--- config.mk ---
export PLATFORM = ihp-sg13g2
export DESIGN_NAME = scs8hd_edf_bank_loader
export DESIGN_NICKNAME = d
export VERILOG_FILES = /design/src/rtl/scs8hd_edf_bank_loader.sv
export SDC_FILE = /design/constraint.sdc
export NUM_CORES = 1
export LEC_CHECK = 0
export ABC_AREA = 1
export BUFFER_PORTS_ARGS = -buffer_cell sg13g2_buf_2
export CAP_MARGIN = 20
export CELL_PAD_IN_SITES_DETAIL_PLACEMENT = 0
export CELL_PAD_IN_SITES_GLOBAL_PLACEMENT = 1
export CORE_MARGIN = 20
export CORE_UTILIZATION = 37
export CTS_CLUSTER_DIAMETER = 50
export DETAILED_ROUTE_END_ITERATION = 10
export HOLD_SLACK_MARGIN = 0.02
export PLACE_DENSITY_LB_ADDON = 0.1
export SLEW_MARGIN = 30
export SYNTH_ARGS = -nofsm -noshare
export SYNTH_HDL_FRONTEND = slang
export SYNTH_SLANG_ARGS = --single-unit
--- constraint.sdc ---
create_clock -name CLK -period 1.1 [get_ports CLK]
set_clock_uncertainty 0.1 [all_clocks]
set_input_delay 0.22 -clock CLK [delete_from_list [all_inputs] [get_ports CLK]]
set_output_delay 0.22 -clock CLK [all_outputs]
set_load 0.01 [all_outputs]
--- src/rtl/scs8hd_edf_bank_loader.sv ---
// Serial-to-parallel write controller for a bank of scs8hd_edfxtp_1 enable flops.
// Collects a WIDTH-bit word LSB first, then drives D and pulses one DE line for a cycle.
module scs8hd_edf_bank_loader #(
   parameter int WIDTH  = 8,
   parameter int NWORDS = 4,
   parameter int ADDR_W = 2
) (
   input  logic              CLK,
   input  logic              RESET,
   input  logic              START,
   input  logic [ADDR_W-1:0] ADDR,
   input  logic              SDI,
   input  logic              SVALID,
   input  logic              ERR_CLR,
   output logic [WIDTH-1:0]  D,
   output logic [NWORDS-1:0] DE,
   output logic              BUSY,
   output logic              DONE,
   output logic              ERR
);

   localparam int                CNT_W = $clog2(WIDTH + 1);
   localparam logic [CNT_W-1:0]  LAST  = CNT_W'(WIDTH - 1);
   localparam logic [ADDR_W:0]   NW    = (ADDR_W + 1)'(NWORDS);

   typedef enum logic [1:0] {IDLE, SHIFT, COMMIT} state_t;

   state_t              state_q;
   logic [ADDR_W-1:0]   addr_q;
   logic [CNT_W-1:0]    cnt_q;
   logic [CNT_W-1:0]    cnt_d;
   logic [WIDTH-1:0]    sh_q;
   logic [WIDTH-1:0]    sh_d;
   logic [WIDTH-1:0]    d_q;
   logic [NWORDS-1:0]   de_q;
   logic                busy_q;
   logic                done_q;
   logic                err_q;
   logic                err_d;
   logic                addr_ok;

   // Right shift with new bit at MSB: after WIDTH bits the first one sits at bit 0.
   assign sh_d    = {SDI, sh_q[WIDTH-1:1]};
   assign cnt_d   = cnt_q + CNT_W'(1);
   assign addr_ok = ({1'b0, ADDR} < NW);

   always_comb begin
      err_d = err_q & ~ERR_CLR;
      if ((state_q == IDLE && START && !addr_ok) || (state_q == SHIFT && START))
         err_d = 1'b1;
   end

   always_ff @(posedge CLK) begin
      if (RESET) begin
         state_q <= IDLE;
         addr_q  <= '0;
         cnt_q   <= '0;
         sh_q    <= '0;
         d_q     <= '0;
         de_q    <= '0;
         busy_q  <= 1'b0;
         done_q  <= 1'b0;
         err_q   <= 1'b0;
      end else begin
         err_q <= err_d;
         case (state_q)
            IDLE: begin
               if (START && addr_ok) begin
                  addr_q  <= ADDR;
                  cnt_q   <= '0;
                  busy_q  <= 1'b1;
                  state_q <= SHIFT;
               end
            end
            SHIFT: begin
               // An abort wins over a completing bit on the same edge.
               if (START) begin
                  busy_q  <= 1'b0;
                  state_q <= IDLE;
               end else if (SVALID) begin
                  sh_q  <= sh_d;
                  cnt_q <= cnt_d;
                  if (cnt_q == LAST) begin
                     d_q     <= sh_d;
                     de_q    <= NWORDS'(1) << addr_q;
                     done_q  <= 1'b1;
                     state_q <= COMMIT;
                  end
               end
            end
            COMMIT: begin
               de_q    <= '0;
               done_q  <= 1'b0;
               busy_q  <= 1'b0;
               state_q <= IDLE;
            end
            default: state_q <= IDLE;
         endcase
      end
   end

   assign D    = d_q;
   assign DE   = de_q;
   assign BUSY = busy_q;
   assign DONE = done_q;
   assign ERR  = err_q;

endmodule

Word-level counts from Yosys, hierarchy flattened
Cells that the tools add are included.
{"block": "totals", "ff_bits": 31, "inputBits": 8, "word_cells": 57, "out_inout_bits": 15}
{"block": "classes", "mux": 21, "shift": 1, "n_bitwise": 3, "n_eq_ne": 10, "reduce_logical": 12, "addsub": 1}
{"cell": "4-bit 2-to-1 mux", "count": 6}
{"cell": "4-bit one-hot mux with 2 select lines", "count": 2}
{"cell": "4-bit AND reduction", "count": 3}
{"cell": "3-bit AND reduction", "count": 3}
{"cell": "2-bit 2-to-1 mux", "count": 4}
{"cell": "2-bit inequality test (second input constant)", "count": 4}
{"cell": "1-bit 2-to-1 mux", "count": 6}
{"cell": "4-bit by 1-bit adder with 4-bit output (second input constant)", "count": 1}
{"cell": "4-bit by 3-bit == test with 1-bit output (second input constant)", "count": 1}
{"cell": "2-bit one-hot mux with 2 select lines", "count": 1}
{"cell": "2-bit nonzero test", "count": 2}
{"cell": "1-bit by 2-bit left shift with 4-bit output (first input constant)", "count": 1}
{"cell": "3-bit by 2-bit inequality test with 1-bit output (second input constant)", "count": 1}
{"cell": "3-bit inequality test (second input constant)", "count": 1}
{"cell": "1-bit one-hot mux with 3 select lines", "count": 1}
{"cell": "3-bit nonzero test", "count": 1}
{"cell": "2-bit by 1-bit == test with 1-bit output (second input constant)", "count": 1}
{"cell": "2-bit == test (second input constant)", "count": 1}
{"cell": "2-bit logical NOT", "count": 1}
{"cell": "2-bit by 1-bit inequality test with 1-bit output (second input constant)", "count": 1}
{"cell": "1-bit inverter", "count": 2}
{"cell": "1-bit one-hot mux with 2 select lines", "count": 1}
{"cell": "2-bit AND reduction", "count": 1}
{"cell": "1-bit bitwise AND", "count": 1}
{"cell": "1-bit logical AND", "count": 1}

Logic depth before layout (Yosys ltp)
Gate-level depths: netlist (run 1).
{"block": "logic_depth", "word_depth": 5, "depth_mapped": 8}

Worst setup path after synthesis (run 1)
OpenSTA, ideal clock, no wires.
{"block": "synth_path", "path_kind": "register to register", "startpoint": "register state_q[0]", "endpoint": "register d_q[3] (netlist: D[3])", "stages_incl_launch_ff": 8, "arrival_time_ns": 0.746, "path_buffers": 1, "setup_ns": 0.127, "synth_period_minus_slack_ns": 0.972, "setup_slack_ns": 0.128, "cell_sequence": "dfrbpq_1 -> inv_4 -> nor2_2 -> nand2_2 -> nor2_2 -> buf_8 -> nor2_2 -> nor3_2"}
{"block": "synth_between", "elab_chain_cells": 2}
{"element": "from (decl)", "line": "28", "text": "state_t state_q;"}
{"element": "from (signal assigned)", "line": "55", "text": "state_q <= IDLE;"}
{"element": "from (signal assigned)", "line": "72", "text": "state_q <= SHIFT;"}
{"element": "from (signal assigned)", "line": "79", "text": "state_q <= IDLE;"}
{"element": "2-bit by 1-bit == test with 1-bit output", "line": "66", "text": "case (state_q)"}
{"element": "4-bit AND reduction (no source line)"}
{"element": "to (signal assigned)", "line": "59", "text": "d_q <= '0;"}
{"element": "to (signal assigned)", "line": "84", "text": "d_q <= sh_d;"}
{"element": "to (decl)", "line": "34", "text": "logic [WIDTH-1:0] d_q;"}
Every way passes these cells.
A chain may end at the register's enable or synchronous reset.

Worst setup path after layout (run 1)
{"block": "layout_path", "startpoint": "register cnt_q[1]", "endpoint": "register d_q[7] (netlist: D[7])"}
{"block": "layout_between", "elab_chain_cells": 2}
{"element": "from (decl)", "line": "30", "text": "logic [CNT_W-1:0] cnt_q;"}
{"element": "from (signal assigned)", "line": "82", "text": "cnt_q <= cnt_d;"}
{"element": "4-bit by 3-bit == test with 1-bit output", "line": "83", "text": "if (cnt_q == LAST) begin"}
{"element": "4-bit AND reduction (no source line)"}
Every way passes these cells.

==> results of run 1 <==
registers in the layout (all words and copies together) (netlist names):
register / cells
DONE: 1
ERR: 1
BUSY: 1
DE: 4
addr_q: 2
sh_q: 7
state_q: 2
cnt_q: 4
D: 8
area by class of cell:
cell class | count | area (µm²)
fillers | 409 | 3340
flip-flops and latches | 30 | 1473
multi-input cells | 95 | 921.7
repair buffers | 38 | 346.6
tie cells | 30 | 217.7
clock buffers | 9 | 130.6
inverters | 19 | 112.5
clock inverters | 2 | 10.89
through the flow:
stage               total power [W]  hold WS, ns
floorplan                  0.001602       0.1623
global placement           0.001639       0.1757
detailed placement         0.001642       0.1816
CTS                        0.002218      0.04480
global route               0.002294      0.03260
finish                     0.002199      0.04874
where the power goes:
group | internal [W] | switching (W) | total, W
clock network | 0.000304 | 0.000267 | 0.000570
logic | 0.0000380 | 0.0000693 | 0.000107
registers | 0.00151 | 0.0000125 | 0.00152
worst max path at each step:
stage	from	end	cells after the start	slack [ns]
finish	cnt_q[1]$_SDFFE_PP0P_	D[7]$_SDFFE_PP0P_	7	0.08
global route	cnt_q[0]$_SDFFE_PP0P_	D[4]$_SDFFE_PP0P_	7	-0.01
CTS	cnt_q[1]$_SDFFE_PP0P_	D[0]$_SDFFE_PP0P_	7	0.007
detailed placement	SVALID	D[0]$_SDFFE_PP0P_	8	-0.03
global placement	SVALID	DE[2]$_SDFFE_PP0P_	10	-0.02
floorplan	state_q[0]$_SDFFE_PP0P_	D[3]$_SDFFE_PP0P_	7	0.13
critical path, delay by kind of cell (launching register included):
kind                   cells  cell delay [ns]
and+or+nand+nor            6             0.45
buffers and inverters      1             0.14
DFF                        1             0.19
repair_timing:
item / 4_1_cts / 5_1_grt
endpoints found under the hold margin: 0 / 0
gates resized for setup: 0 / 10
endpoints found under the setup margin: 0 / 18
hold buffers: 0 / 0
cell usage in the layout (no fill, tap or decap):
master,count
sg13g2_a21oi_1,19
sg13g2_buf_1,10
sg13g2_buf_2,26
sg13g2_buf_4,10
sg13g2_buf_8,1
sg13g2_dfrbpq_1,28
sg13g2_dfrbpq_2,2
sg13g2_inv_1,18
sg13g2_inv_2,2
sg13g2_inv_4,1
sg13g2_nand2_1,8
sg13g2_nand2_2,11
sg13g2_nand2b_1,1
sg13g2_nand3_1,4
sg13g2_nand3b_1,1
sg13g2_nor2_1,14
sg13g2_nor2_2,12
sg13g2_nor2b_2,1
sg13g2_nor3_1,3
sg13g2_nor3_2,7
sg13g2_o21ai_1,14
sg13g2_tiehi,30
layer usage:
layer	global-route usage (%)	up-vias
Metal1	-	623
Metal2	10.85	477
Metal3	7.176	14
Metal4	0	0
Metal5	0	-
logic make-up (layout without fill, tap and decap cells):
kind of cell / after synthesis / after routing
simple gates: 62 / 62
compound gates: 33 / 33
flops: 30 / 30
buf+inv: 24 / 68
other cells: 1 / 30
==> impl_results.md, run 1 <==
* Maximum operating frequency at 981.5 MHz
* Antenna diode count at 0
* Start of the worst register-to-register path: cnt_q[1]$_SDFFE_PP0P_
* Area growth from synthesis to final layout at 26.23%
* NumNets Final at 231
* Instance count of the mapped netlist at 150
* Transition time at the pin with the least slew margin at 0.2168 ns
* Synthesis Warnings at 1
* Synthesis-stage register bit count at 30
* Avg WL per Cell at 19.16 µm
* Post-synthesis compound-gate area fraction at 11.76%
* Die span in y at 122.9 µm
* Port Buffers at 22
* Startpoint of the most critical hold path: RESET
* Antenna violations before repair at 0
* Cell Area, Placed at 3039 µm²
* Number of cells in the finished layout apart from fillers at 223
* Reg2Reg Capture Point: D[7]$_SDFFE_PP0P_
* Category of the worst setup path capture point: flip-flop
* Standard-cell row count at 21
* CP max stage cell: sg13g2_dfrbpq_2
* Post-CTS setup buffer count at 0
* Drt initial violations at 39
* Final setup slack of the worst path at 0.08112 ns
* Global placement routability congestion at 0.4953
* Final number of max-transition violations at 0
* Routed length on Metal4 at 69 µm
* Main area contributors after synthesis: sg13g2_dfrbpq_1 58%, sg13g2_a21oi_1 6.8%, sg13g2_o21ai_1 5.0%, sg13g2_nor2_1 4.8%, sg13g2_nor3_2 4.5%
* DR DRC count at 0
* Count of cell types in the netlist at 20
* Portion of the post-synthesis area used by sequential elements at 57.73%
* Post-place setup slack at -0.03005 ns
* Hold-critical path depth at 2
* Die area at 15120 µm²
* Wl on Metal2 at 2325 µm
* Number of buffers on the longest clock path at 2
* Worst Hold End: D[1]$_SDFFE_PP0P_
* Setup repair after global routing missed its margin: yes
* Avg Inst Size Synth at 16.97 µm²
* Detailed placer's ending HPWL at 3345 µm
* First-pass GRT wire length at 7113 µm
* Number of hold-slack violations in the final timing report at 0
* Clk Latency, worst-skew pair at 0.23 ns
* Fraction of final layout cells with drive strength greater than 1 at 32.74%
* Detailed-routed wire length on Metal3 at 1878 µm
* Critical-path maximum fanout at 4
* Power Dens Cells at 684.4 nW/µm²
* Crit share post-route at 92.63%
* IR drop worst, VDD at 5.076 mV
* Top post-synthesis cells by count: 30 x sg13g2_dfrbpq_1, 19 x sg13g2_a21oi_1, 17 x sg13g2_inv_1, 17 x sg13g2_nor2_1, 14 x sg13g2_o21ai_1
* Portion of netlist area occupied by mux cells at 0%
* Maximum level of the CTS H-tree at 3
* Clock transition at the registers of the reported paths at 0.04 ns
* Worst endpoint required time at 1.10 ns
* Vias in the first global route at 1190
* Most frequent cell on the critical path: sg13g2_nand2_2
* Number of placed instances with taps included at 212
* Most used standard cell by instance count after synthesis: sg13g2_dfrbpq_1
* Total congestion overflow after global routing at 0
* Core area at 6554 µm²
* Max-fanout violation count at 0
* Final period demand of the worst path at 1.019 ns
* Number of vias per cell at 4.996
* Share of the synthesized netlist area taken by xor and xnor gates at 0%
* TritonCTS clock tree: done
* Initial DRT Pass Iterations at 4
* Well-Tap Cells at 0
* TritonCTS buffer count at 9
* Most instantiated flip-flop cell in the synthesis netlist: sg13g2_dfrbpq_1
* Clock root buffer master: sg13g2_buf_4
* Horizontal die dimension at 122.9 µm
* Worst min-delay path category: input pin to flip-flop
* Leakage power summed over all cells at 217.3 nW
* Final design instance area without fill at 3213 µm²
* Main combinational cell family by area after synthesis: simple AND/OR/NAND/NOR gates
* I/O pins at 23
* GRT Total Usage at 4.393%
* Type of the worst setup path: flip-flop to flip-flop
* Pin count of the biggest net entering global routing at 9
* Depth of the most critical reg-to-reg path at 7
* Remaining number of nets flagged by the antenna check after routing at 0
* Critical path, cell by cell: nand2_2 -> nor2b_2 -> nand2_2 -> nor2_2 -> buf_1 -> nor2_1 -> nor3_1
* Routed Wire Length at 4273 µm
* Crit-path max cell delay at 0.19 ns
* Total Neg Setup Slack at 0 ns
* Top routing layer used: Metal4
* Area share of and/or/nand/nor cells after synthesis at 23.59%
* Setup crit start kind: flip-flop
* Slew HR at 91.35%
* Worst R2R Setup Slack at 0.08 ns
* Initial core utilization at 38.84%
* Number of sinks driven by the clock tree at 30
* Max-capacitance violation count at 0
* Util after Layout at 49.03%
* Status: complete, no violations
* Biggest area consumer among synthesized cells: sg13g2_dfrbpq_1
* Cell area after synthesis at 2546 µm²
* Crit path arrival time at 1.02 ns
* Overall via count from detail_route at 1114
* Total setup violations reported at the end of the flow at 0
* Fraction of post-synthesis cell area in the top cell type by area at 57.73%
No activity file was read; power rests on OpenSTA's default activity.
==> run 2: changes to the inputs <==
- ABC_AREA: 1 -> 0
==> impl_results.md, run 2 <==
* Number of buffers on the longest clock path at 2 (unchanged)
* Number of hold-slack violations in the final timing report at 0 (unchanged)
* Standard-cell row count at 20 (-4.8%)
* Portion of the post-synthesis area used by sequential elements at 59.69% (+2.0 points)
* Depth of the most critical reg-to-reg path at 6 (-1)
* Final number of max-transition violations at 0 (unchanged)
* DR DRC count at 0 (unchanged)
* Die span in y at 121.6 µm (-1.1%)
* Most instantiated flip-flop cell in the synthesis netlist: sg13g2_dfrbpq_1
* Final period demand of the worst path at 1.068 ns (+0.04883 ns)
* Antenna violations before repair at 0 (unchanged)
* First-pass GRT wire length at 7178 µm (+0.91%)
* Routed Wire Length at 4441 µm (+3.9%)
* NumNets Final at 235 (+1.7%)
* Number of vias per cell at 5.009 (+0.27%)
* Port Buffers at 22 (unchanged)
* Routed length on Metal4 at 50 µm (-28%)
* Core area at 6133 µm² (-6.4%)
* Initial DRT Pass Iterations at 4 (unchanged)
* Vias in the first global route at 1201 (+0.92%)
* Instance count of the mapped netlist at 142 (-5.3%)
* Total Neg Setup Slack at 0 ns (unchanged)
* Final setup slack of the worst path at 0.03229 ns (-0.04883 ns)
* Max-fanout violation count at 0 (unchanged)
* Drt initial violations at 42 (+7.7%)
* Well-Tap Cells at 0 (unchanged)
* Power Dens Cells at 643.4 nW/µm² (-6.0%)
* Antenna diode count at 0 (unchanged)
* TritonCTS buffer count at 9 (unchanged)
* Slew HR at 91.81% (+0.46 points)
* Most used standard cell by instance count after synthesis: sg13g2_nand2_1
* Type of the worst setup path: flip-flop to flip-flop
* Synthesis Warnings at 1 (unchanged)
* Util after Layout at 54.26% (+5.2 points)
* Worst endpoint required time at 1.10 ns (about the same)
* Total congestion overflow after global routing at 0 (unchanged)
* Overall via count from detail_route at 1137 (+2.1%)
* Leading cell types in the layout, fill and taps excluded: 30 x sg13g2_tiehi, 30 x sg13g2_nand2_1, 27 x sg13g2_dfrbpq_1, 27 x sg13g2_buf_2, 19 x sg13g2_buf_1
* Detailed placer's ending HPWL at 3495 µm (+4.5%)
* Fraction of post-synthesis cell area in the top cell type by area at 59.69% (+2.0 points)
* Number of filler cells placed in the layout at 354 (-13%)
* Maximum level of the CTS H-tree at 3 (unchanged)
* Synthesis-stage register bit count at 30 (unchanged)
* Crit path arrival time at 1.06 ns (+0.04 ns)
* Sequential cell area at 1475 µm² (+0.12%)
* Setup repair after global routing missed its margin: yes
* Clock transition at the registers of the reported paths at 0.04 ns (about the same)
* I/O pins at 23 (unchanged)
* Status: complete, no violations
* Hold-critical path depth at 2 (unchanged)
* Setup crit start kind: flip-flop
* Top post-synthesis cells by count: 38 x sg13g2_nand2_1, 30 x sg13g2_dfrbpq_1, 23 x sg13g2_a21oi_1
* Die area at 14780 µm² (-2.2%)
* Horizontal die dimension at 121.6 µm (-1.1%)
* Worst min-delay path category: input pin to flip-flop
* Clk Latency, worst-skew pair at 0.22 ns (about the same)
* Category of the worst setup path capture point: flip-flop
* Pin count of the biggest net entering global routing at 9 (unchanged)
* Footprint of the multi-input gates at 1003 µm² (+8.9%)
* Detailed-routed wire length on Metal3 at 2009 µm (+7.0%)
* Maximum operating frequency at 936.6 MHz (-4.6%)
* Global placement routability congestion at 0.4722 (-4.7%)
* Transition time at the pin with the least slew margin at 0.2054 ns (-0.01142 ns)
* Number of sinks driven by the clock tree at 30 (unchanged)
* IR drop worst, VDD at 3.234 mV (-36%)
* TritonCTS clock tree: done
* Post-place setup slack at -0.04782 ns (-0.01777 ns)
* Total setup violations reported at the end of the flow at 0 (unchanged)
* Biggest area consumer among synthesized cells: sg13g2_dfrbpq_1
* Quantity of hold-fixing buffers added after cts at 0 (unchanged)
* Critical-path maximum fanout at 8 (+4)
* Fraction of final layout cells with drive strength greater than 1 at 28.63% (-4.1 points)
* Max-capacitance violation count at 0 (unchanged)
* Max FFs per register at 8 (unchanged)
* Remaining number of nets flagged by the antenna check after routing at 0 (unchanged)
* Area growth from synthesis to final layout at 35.15%
* GRT Total Usage at 4.615% (+0.22 points)
* Avg WL per Cell at 19.56 µm (+2.1%)
* Main area contributors after synthesis: sg13g2_dfrbpq_1 60%, sg13g2_nand2_1 11%, sg13g2_a21oi_1 8.5%, sg13g2_nand3_1 2.2%, sg13g2_nand3b_1 1.5%
* Cell area after synthesis at 2462 µm² (-3.3%)
* Leakage power summed over all cells at 188.7 nW (-13%)
* Avg Inst Size Synth at 17.34 µm² (+2.2%)
* Count of cell types in the netlist at 26 (+30%)
* Clock root buffer master: sg13g2_buf_4
* Crit share post-route at 97.06% (+4.4 points)
* Wl on Metal2 at 2381 µm (+2.4%)
* Initial core utilization at 40.15% (+1.3 points)
run 2: cell types whose count changed after synthesis, moves of 3 or more:
cell,before,now
sg13g2_a21oi_1,19,23
sg13g2_inv_1,17,4
sg13g2_nor3_2,7,0
sg13g2_nand2_1,10,38
sg13g2_o21ai_1,14,4
sg13g2_nand2b_1,1,4
sg13g2_nor2_2,9,1
sg13g2_nand2_2,9,0
sg13g2_nor2_1,17,3
run 2: logic make-up after synthesis:
family | synth area share [%]
simple gates | 24.61
buf+inv | 2.506
xor+xnor | 1.179
mux | 0.7369
compound gates | 10.98
flops | 59.69
other cells | 0.2948
run 2: layout make-up:
cell class	instances	area share, %
tie	30	6.543
inverter	4	0.6543
sequential	30	44.33
timing repair buffer	50	14.07
clock buffer	9	3.926
clock inverter	2	0.3272
multi-input combinational	102	30.15
run 2: what timing repair did:
| item | in CTS | in global routing |
|---|---|---|
| resized for setup | 0 | 26 |
| setup endpoints to repair | 0 | 19 |
| setup buffers | 0 | 3 |
run 2: worst paths after layout:
path / from / end / slack [ns]
worst min-delay path: RESET / D[5]$_SDFFE_PP0P_ / 0.07
worst max register to register: cnt_q[0]$_SDFFE_PP0P_ / D[4]$_SDFFE_PP0P_ / 0.03
worst min register to register: DONE$_SDFFE_PP0P_ / DONE$_SDFFE_PP0P_ / 0.20
worst max-delay path: cnt_q[0]$_SDFFE_PP0P_ / D[4]$_SDFFE_PP0P_ / 0.03
run 2: routing by layer:
metal	vias to the layer above	part of all wire, %	global-route usage [%]
Metal4	0	1.1	0
Metal3	8	45	7.624
Metal1	643	-	-
Metal2	486	54	11.26
Metal5	-	0	0
run 2: worst max-delay path, cell delays in order, from the launching register on:
cell             delay, ns
sg13g2_dfrbpq_2       0.20
sg13g2_nand3_1        0.12
sg13g2_nor4_2         0.18
sg13g2_buf_2          0.12
sg13g2_buf_8          0.09
sg13g2_nand2_2        0.06
sg13g2_a21oi_2        0.06
run 2: metrics by stage:
| step | instance area (µm²) | std cells | hold slack [ns] | total power, W |
|---|---|---|---|---|
| finish | 3328 | 227 | 0.07036 | 0.002141 |
| CTS | 3199 | 224 | 0.06074 | 0.002154 |
| global placement | 3057 | 213 | 0.1819 | 0.001598 |
| detailed placement | 3057 | 213 | 0.1858 | 0.001599 |
| global route | 3328 | 227 | 0.05981 | 0.002220 |
| floorplan | 2673 | 171 | 0.1733 | 0.001560 |
run 2: power breakdown:
| group | total (W) | internal, W | switching [W] |
|---|---|---|---|
| logic | 0.0000927 | 0.0000383 | 0.0000543 |
| clock network | 0.000551 | 0.000303 | 0.000247 |
| registers | 0.00150 | 0.00149 | 0.00000668 |
==> run 3: changes to the inputs <==
--- a/config.mk
+++ b/config.mk
@@ -8,3 +8,2 @@
 export ABC_AREA = 0
-export BUFFER_PORTS_ARGS = -buffer_cell sg13g2_buf_2
 export CAP_MARGIN = 20
@@ -16,2 +15,3 @@
 export DETAILED_ROUTE_END_ITERATION = 10
+export DONT_BUFFER_PORTS = 1
 export HOLD_SLACK_MARGIN = 0.02
==> constraint.sdc (replaced) <==
create_clock -name CLK -period 1.1 [get_ports CLK]
set_clock_uncertainty 0.1 [all_clocks]
set_input_delay 0.275 -clock CLK [delete_from_list [all_inputs] [get_ports CLK]]
set_output_delay 0.275 -clock CLK [all_outputs]
set_load 0.01 [all_outputs]
==> impl_results.md, run 3 (synthesis gave the netlist of run 2 again) <==
* I/O pins at 23 (unchanged)
* Final number of max-transition violations at 0 (unchanged)
* Reg2Reg Capture Point: cnt_q[3]$_SDFFE_PP0P_
* Number of sinks driven by the clock tree at 30 (unchanged)
* Leakage power summed over all cells at 204.0 nW (+8.1%)
* Total setup violations reported at the end of the flow at 0 (unchanged)
* Crit share post-route at 93.45% (-3.6 points)
* Most common library cell in the layout ignoring fill and taps: sg13g2_nand2_1
* Sequential cell area at 1471 µm² (-0.25%)
* Area growth from synthesis to final layout at 21.44%
* Global placement routability congestion at 0.4698 (-0.51%)
* Initial core utilization at 40.15% (unchanged)
* Critical path, cell by cell: buf_1 -> nand2b_2 -> buf_1 -> nor2_2 -> mux2_1 -> a21oi_1
* Critical-path maximum fanout at 4 (-4)
* Max FFs per register at 8 (unchanged)
* Maximum level of the CTS H-tree at 3 (unchanged)
* IR drop worst, VDD at 5.529 mV (+71%)
* TritonCTS clock tree: done
* Vias in the first global route at 1109 (-7.7%)
* First-pass GRT wire length at 6912 µm (-3.7%)
* Max-fanout violation count at 0 (unchanged)
* Number of placed instances with taps included at 181 (-15%)
* Worst min-delay path category: input pin to flip-flop
* Crit path arrival time at 1.02 ns (-0.04 ns)
* TritonCTS buffer count at 9 (unchanged)
* Status: complete, no violations
* Hold-critical path depth at 1 (-1)
* Clock transition at the registers of the reported paths at 0.04 ns (about the same)
* Footprint of the multi-input gates at 927.2 µm² (-7.6%)
* Pin count of the biggest net entering global routing at 27 (+18)
* Remaining number of nets flagged by the antenna check after routing at 0 (unchanged)
* Type of the worst setup path: flip-flop to flip-flop
* Total power of the final layout at 0.002128 W (-0.62%)
* Most frequent cell on the critical path: sg13g2_buf_1
* Leading cell types in the layout, fill and taps excluded: 38 x sg13g2_nand2_1, 30 x sg13g2_tiehi, 29 x sg13g2_dfrbpq_1
* Number of buffers on the longest clock path at 2 (unchanged)
* DR DRC count at 0 (unchanged)
* Number of hold-slack violations in the final timing report at 0 (unchanged)
* Core area at 6133 µm² (unchanged)
* NumNets Final at 204 (-13%)
* Port Buffers at 0 (-100%)
* Number of cells in the finished layout apart from fillers at 196 (-14%)
* Max-capacitance violation count at 0 (unchanged)
* Setup crit start kind: flip-flop
* Horizontal die dimension at 121.6 µm (unchanged)
* Start of the worst register-to-register path: state_q[0]$_SDFFE_PP0P_
* CP max stage cell: sg13g2_dfrbpq_1
* Detailed placer's ending HPWL at 3109 µm (-11%)
* Worst endpoint required time at 1.09 ns (about the same)
* Power Dens Cells at 711.6 nW/µm² (+11%)
* Maximum operating frequency at 972.8 MHz (+3.9%)
* Crit-path max cell delay at 0.18 ns (-0.02 ns)
* Category of the worst setup path capture point: flip-flop
* Worst Hold End: D[3]$_SDFFE_PP0P_
* Fraction of final layout cells with drive strength greater than 1 at 11.22% (-17 points)
* Cell Area, Placed at 2796 µm² (-8.5%)
* Buffers and inverters on the worst path at 2 (unchanged)
* Well-Tap Cells at 0 (unchanged)
* Number of vias per cell at 5.291 (+5.6%)
* Clk Latency, worst-skew pair at 0.22 ns (about the same)
* Total congestion overflow after global routing at 0 (unchanged)
* CP top delay family: buffers and inverters
* Final design instance area without fill at 2990 µm² (-10%)
* Transition time at the pin with the least slew margin at 0.1399 ns (-0.06551 ns)
* Startpoint of the most critical hold path: RESET
* Final setup slack of the worst path at 0.07209 ns (+0.03980 ns)
* Drt initial violations at 32 (-24%)
* Antenna diode count at 0 (unchanged)
* Post-place setup slack at -0.007677 ns (+0.04014 ns)
* Die area at 14780 µm² (unchanged)
* Avg WL per Cell at 22.28 µm (+14%)
* Worst R2R Setup Slack at 0.07 ns (+0.04 ns)
* Initial DRT Pass Iterations at 4 (unchanged)
* GRT Total Usage at 4.559% (-0.057 points)
* Number of filler cells placed in the layout at 376 (+6.2%)
* Clock root buffer master: sg13g2_buf_4
* Final period demand of the worst path at 1.028 ns (-0.03980 ns)
* Standard-cell row count at 20 (unchanged)
* Worst hold-check slack at 0.006549 ns (-0.06381 ns)
* Routed Wire Length at 4366 µm (-1.7%)
* Slew HR at 94.42% (+2.6 points)
* Die span in y at 121.6 µm (unchanged)
* Overall via count from detail_route at 1037 (-8.8%)
* Depth of the most critical reg-to-reg path at 6 (unchanged)
* Antenna violations before repair at 0 (unchanged)
-- run 3: cell types whose count changed in the layout (fill, tap and decap cells not counted), moves of 2 or more --
cell / change
sg13g2_a21oi_2: -8
sg13g2_buf_2: -26
sg13g2_buf_4: +3
sg13g2_dfrbpq_2: -2
sg13g2_nand2_2: -8
sg13g2_dfrbpq_1: +2
sg13g2_a21oi_1: +8
sg13g2_buf_1: -8
sg13g2_nand2_1: +8
-- run 3: worst max-delay path by stage --
stage | cells after the start | start | to | slack, ns
after floorplan | 4 | START | DE[2]$_SDFFE_PP0P_ | 0.0006
after global placement | 5 | START | DE[2]$_SDFFE_PP0P_ | 0.02
after detailed placement | 5 | SVALID | D[7]$_SDFFE_PP0P_ | -0.008
after CTS | 4 | cnt_q[2]$_SDFFE_PP0P_ | DE[1]$_SDFFE_PP0P_ | 0.03
after global routing | 7 | state_q[0]$_SDFFE_PP0P_ | sh_q[2]$_SDFFE_PP0P_ | -0.006
final | 6 | state_q[0]$_SDFFE_PP0P_ | cnt_q[3]$_SDFFE_PP0P_ | 0.07
-- run 3: metal layers --
| layer | wire (µm) | vias to the layer above | share of wire (%) | track usage, % |
|---|---|---|---|---|
| Metal3 | 1967 | 2 | 45 | 7.499 |
| Metal2 | 2385 | 453 | 55 | 11.16 |
| Metal4 | 13 | 0 | 0.30 | 0 |
| Metal5 | 0 | - | 0 | 0 |
| Metal1 | - | 582 | - | - |
-- run 3: repair_timing --
item                                    in CTS  in global routing
gates resized for setup                      0                  2
setup buffers                                0                  3
endpoints found under the setup margin       0                 16
hold endpoints to repair                    23                 24
-- run 3: worst register-to-register path, stage by stage (launching register included) --
cell             delay, ns
sg13g2_dfrbpq_1       0.18
sg13g2_buf_1          0.10
sg13g2_nand2b_2       0.07
sg13g2_buf_1          0.10
sg13g2_nor2_2         0.09
sg13g2_mux2_1         0.18
sg13g2_a21oi_1        0.08
-- run 3: final cells by class --
class,count,area share (%)
sequential,30,49.21
multi-input combinational,102,31.01
tie,30,7.282
timing repair buffer,19,7.039
clock buffer,9,4.369
inverter,4,0.7282
clock inverter,2,0.3641
-- run 3: through the flow --
stage	setup TNS, ns	util, %
final	0	48.76
after CTS	0	47.90
after floorplan	0	-
after global routing	-0.006506	48.76
after detailed placement	-0.02037	45.59
after global placement	0	45.59
-- run 3: power by group --
group,total [W],internal [W],switching (W)
clock,0.000567,0.000304,0.000263
combinational,0.0000638,0.0000253,0.0000384
sequential,0.00150,0.00149,0.00000714
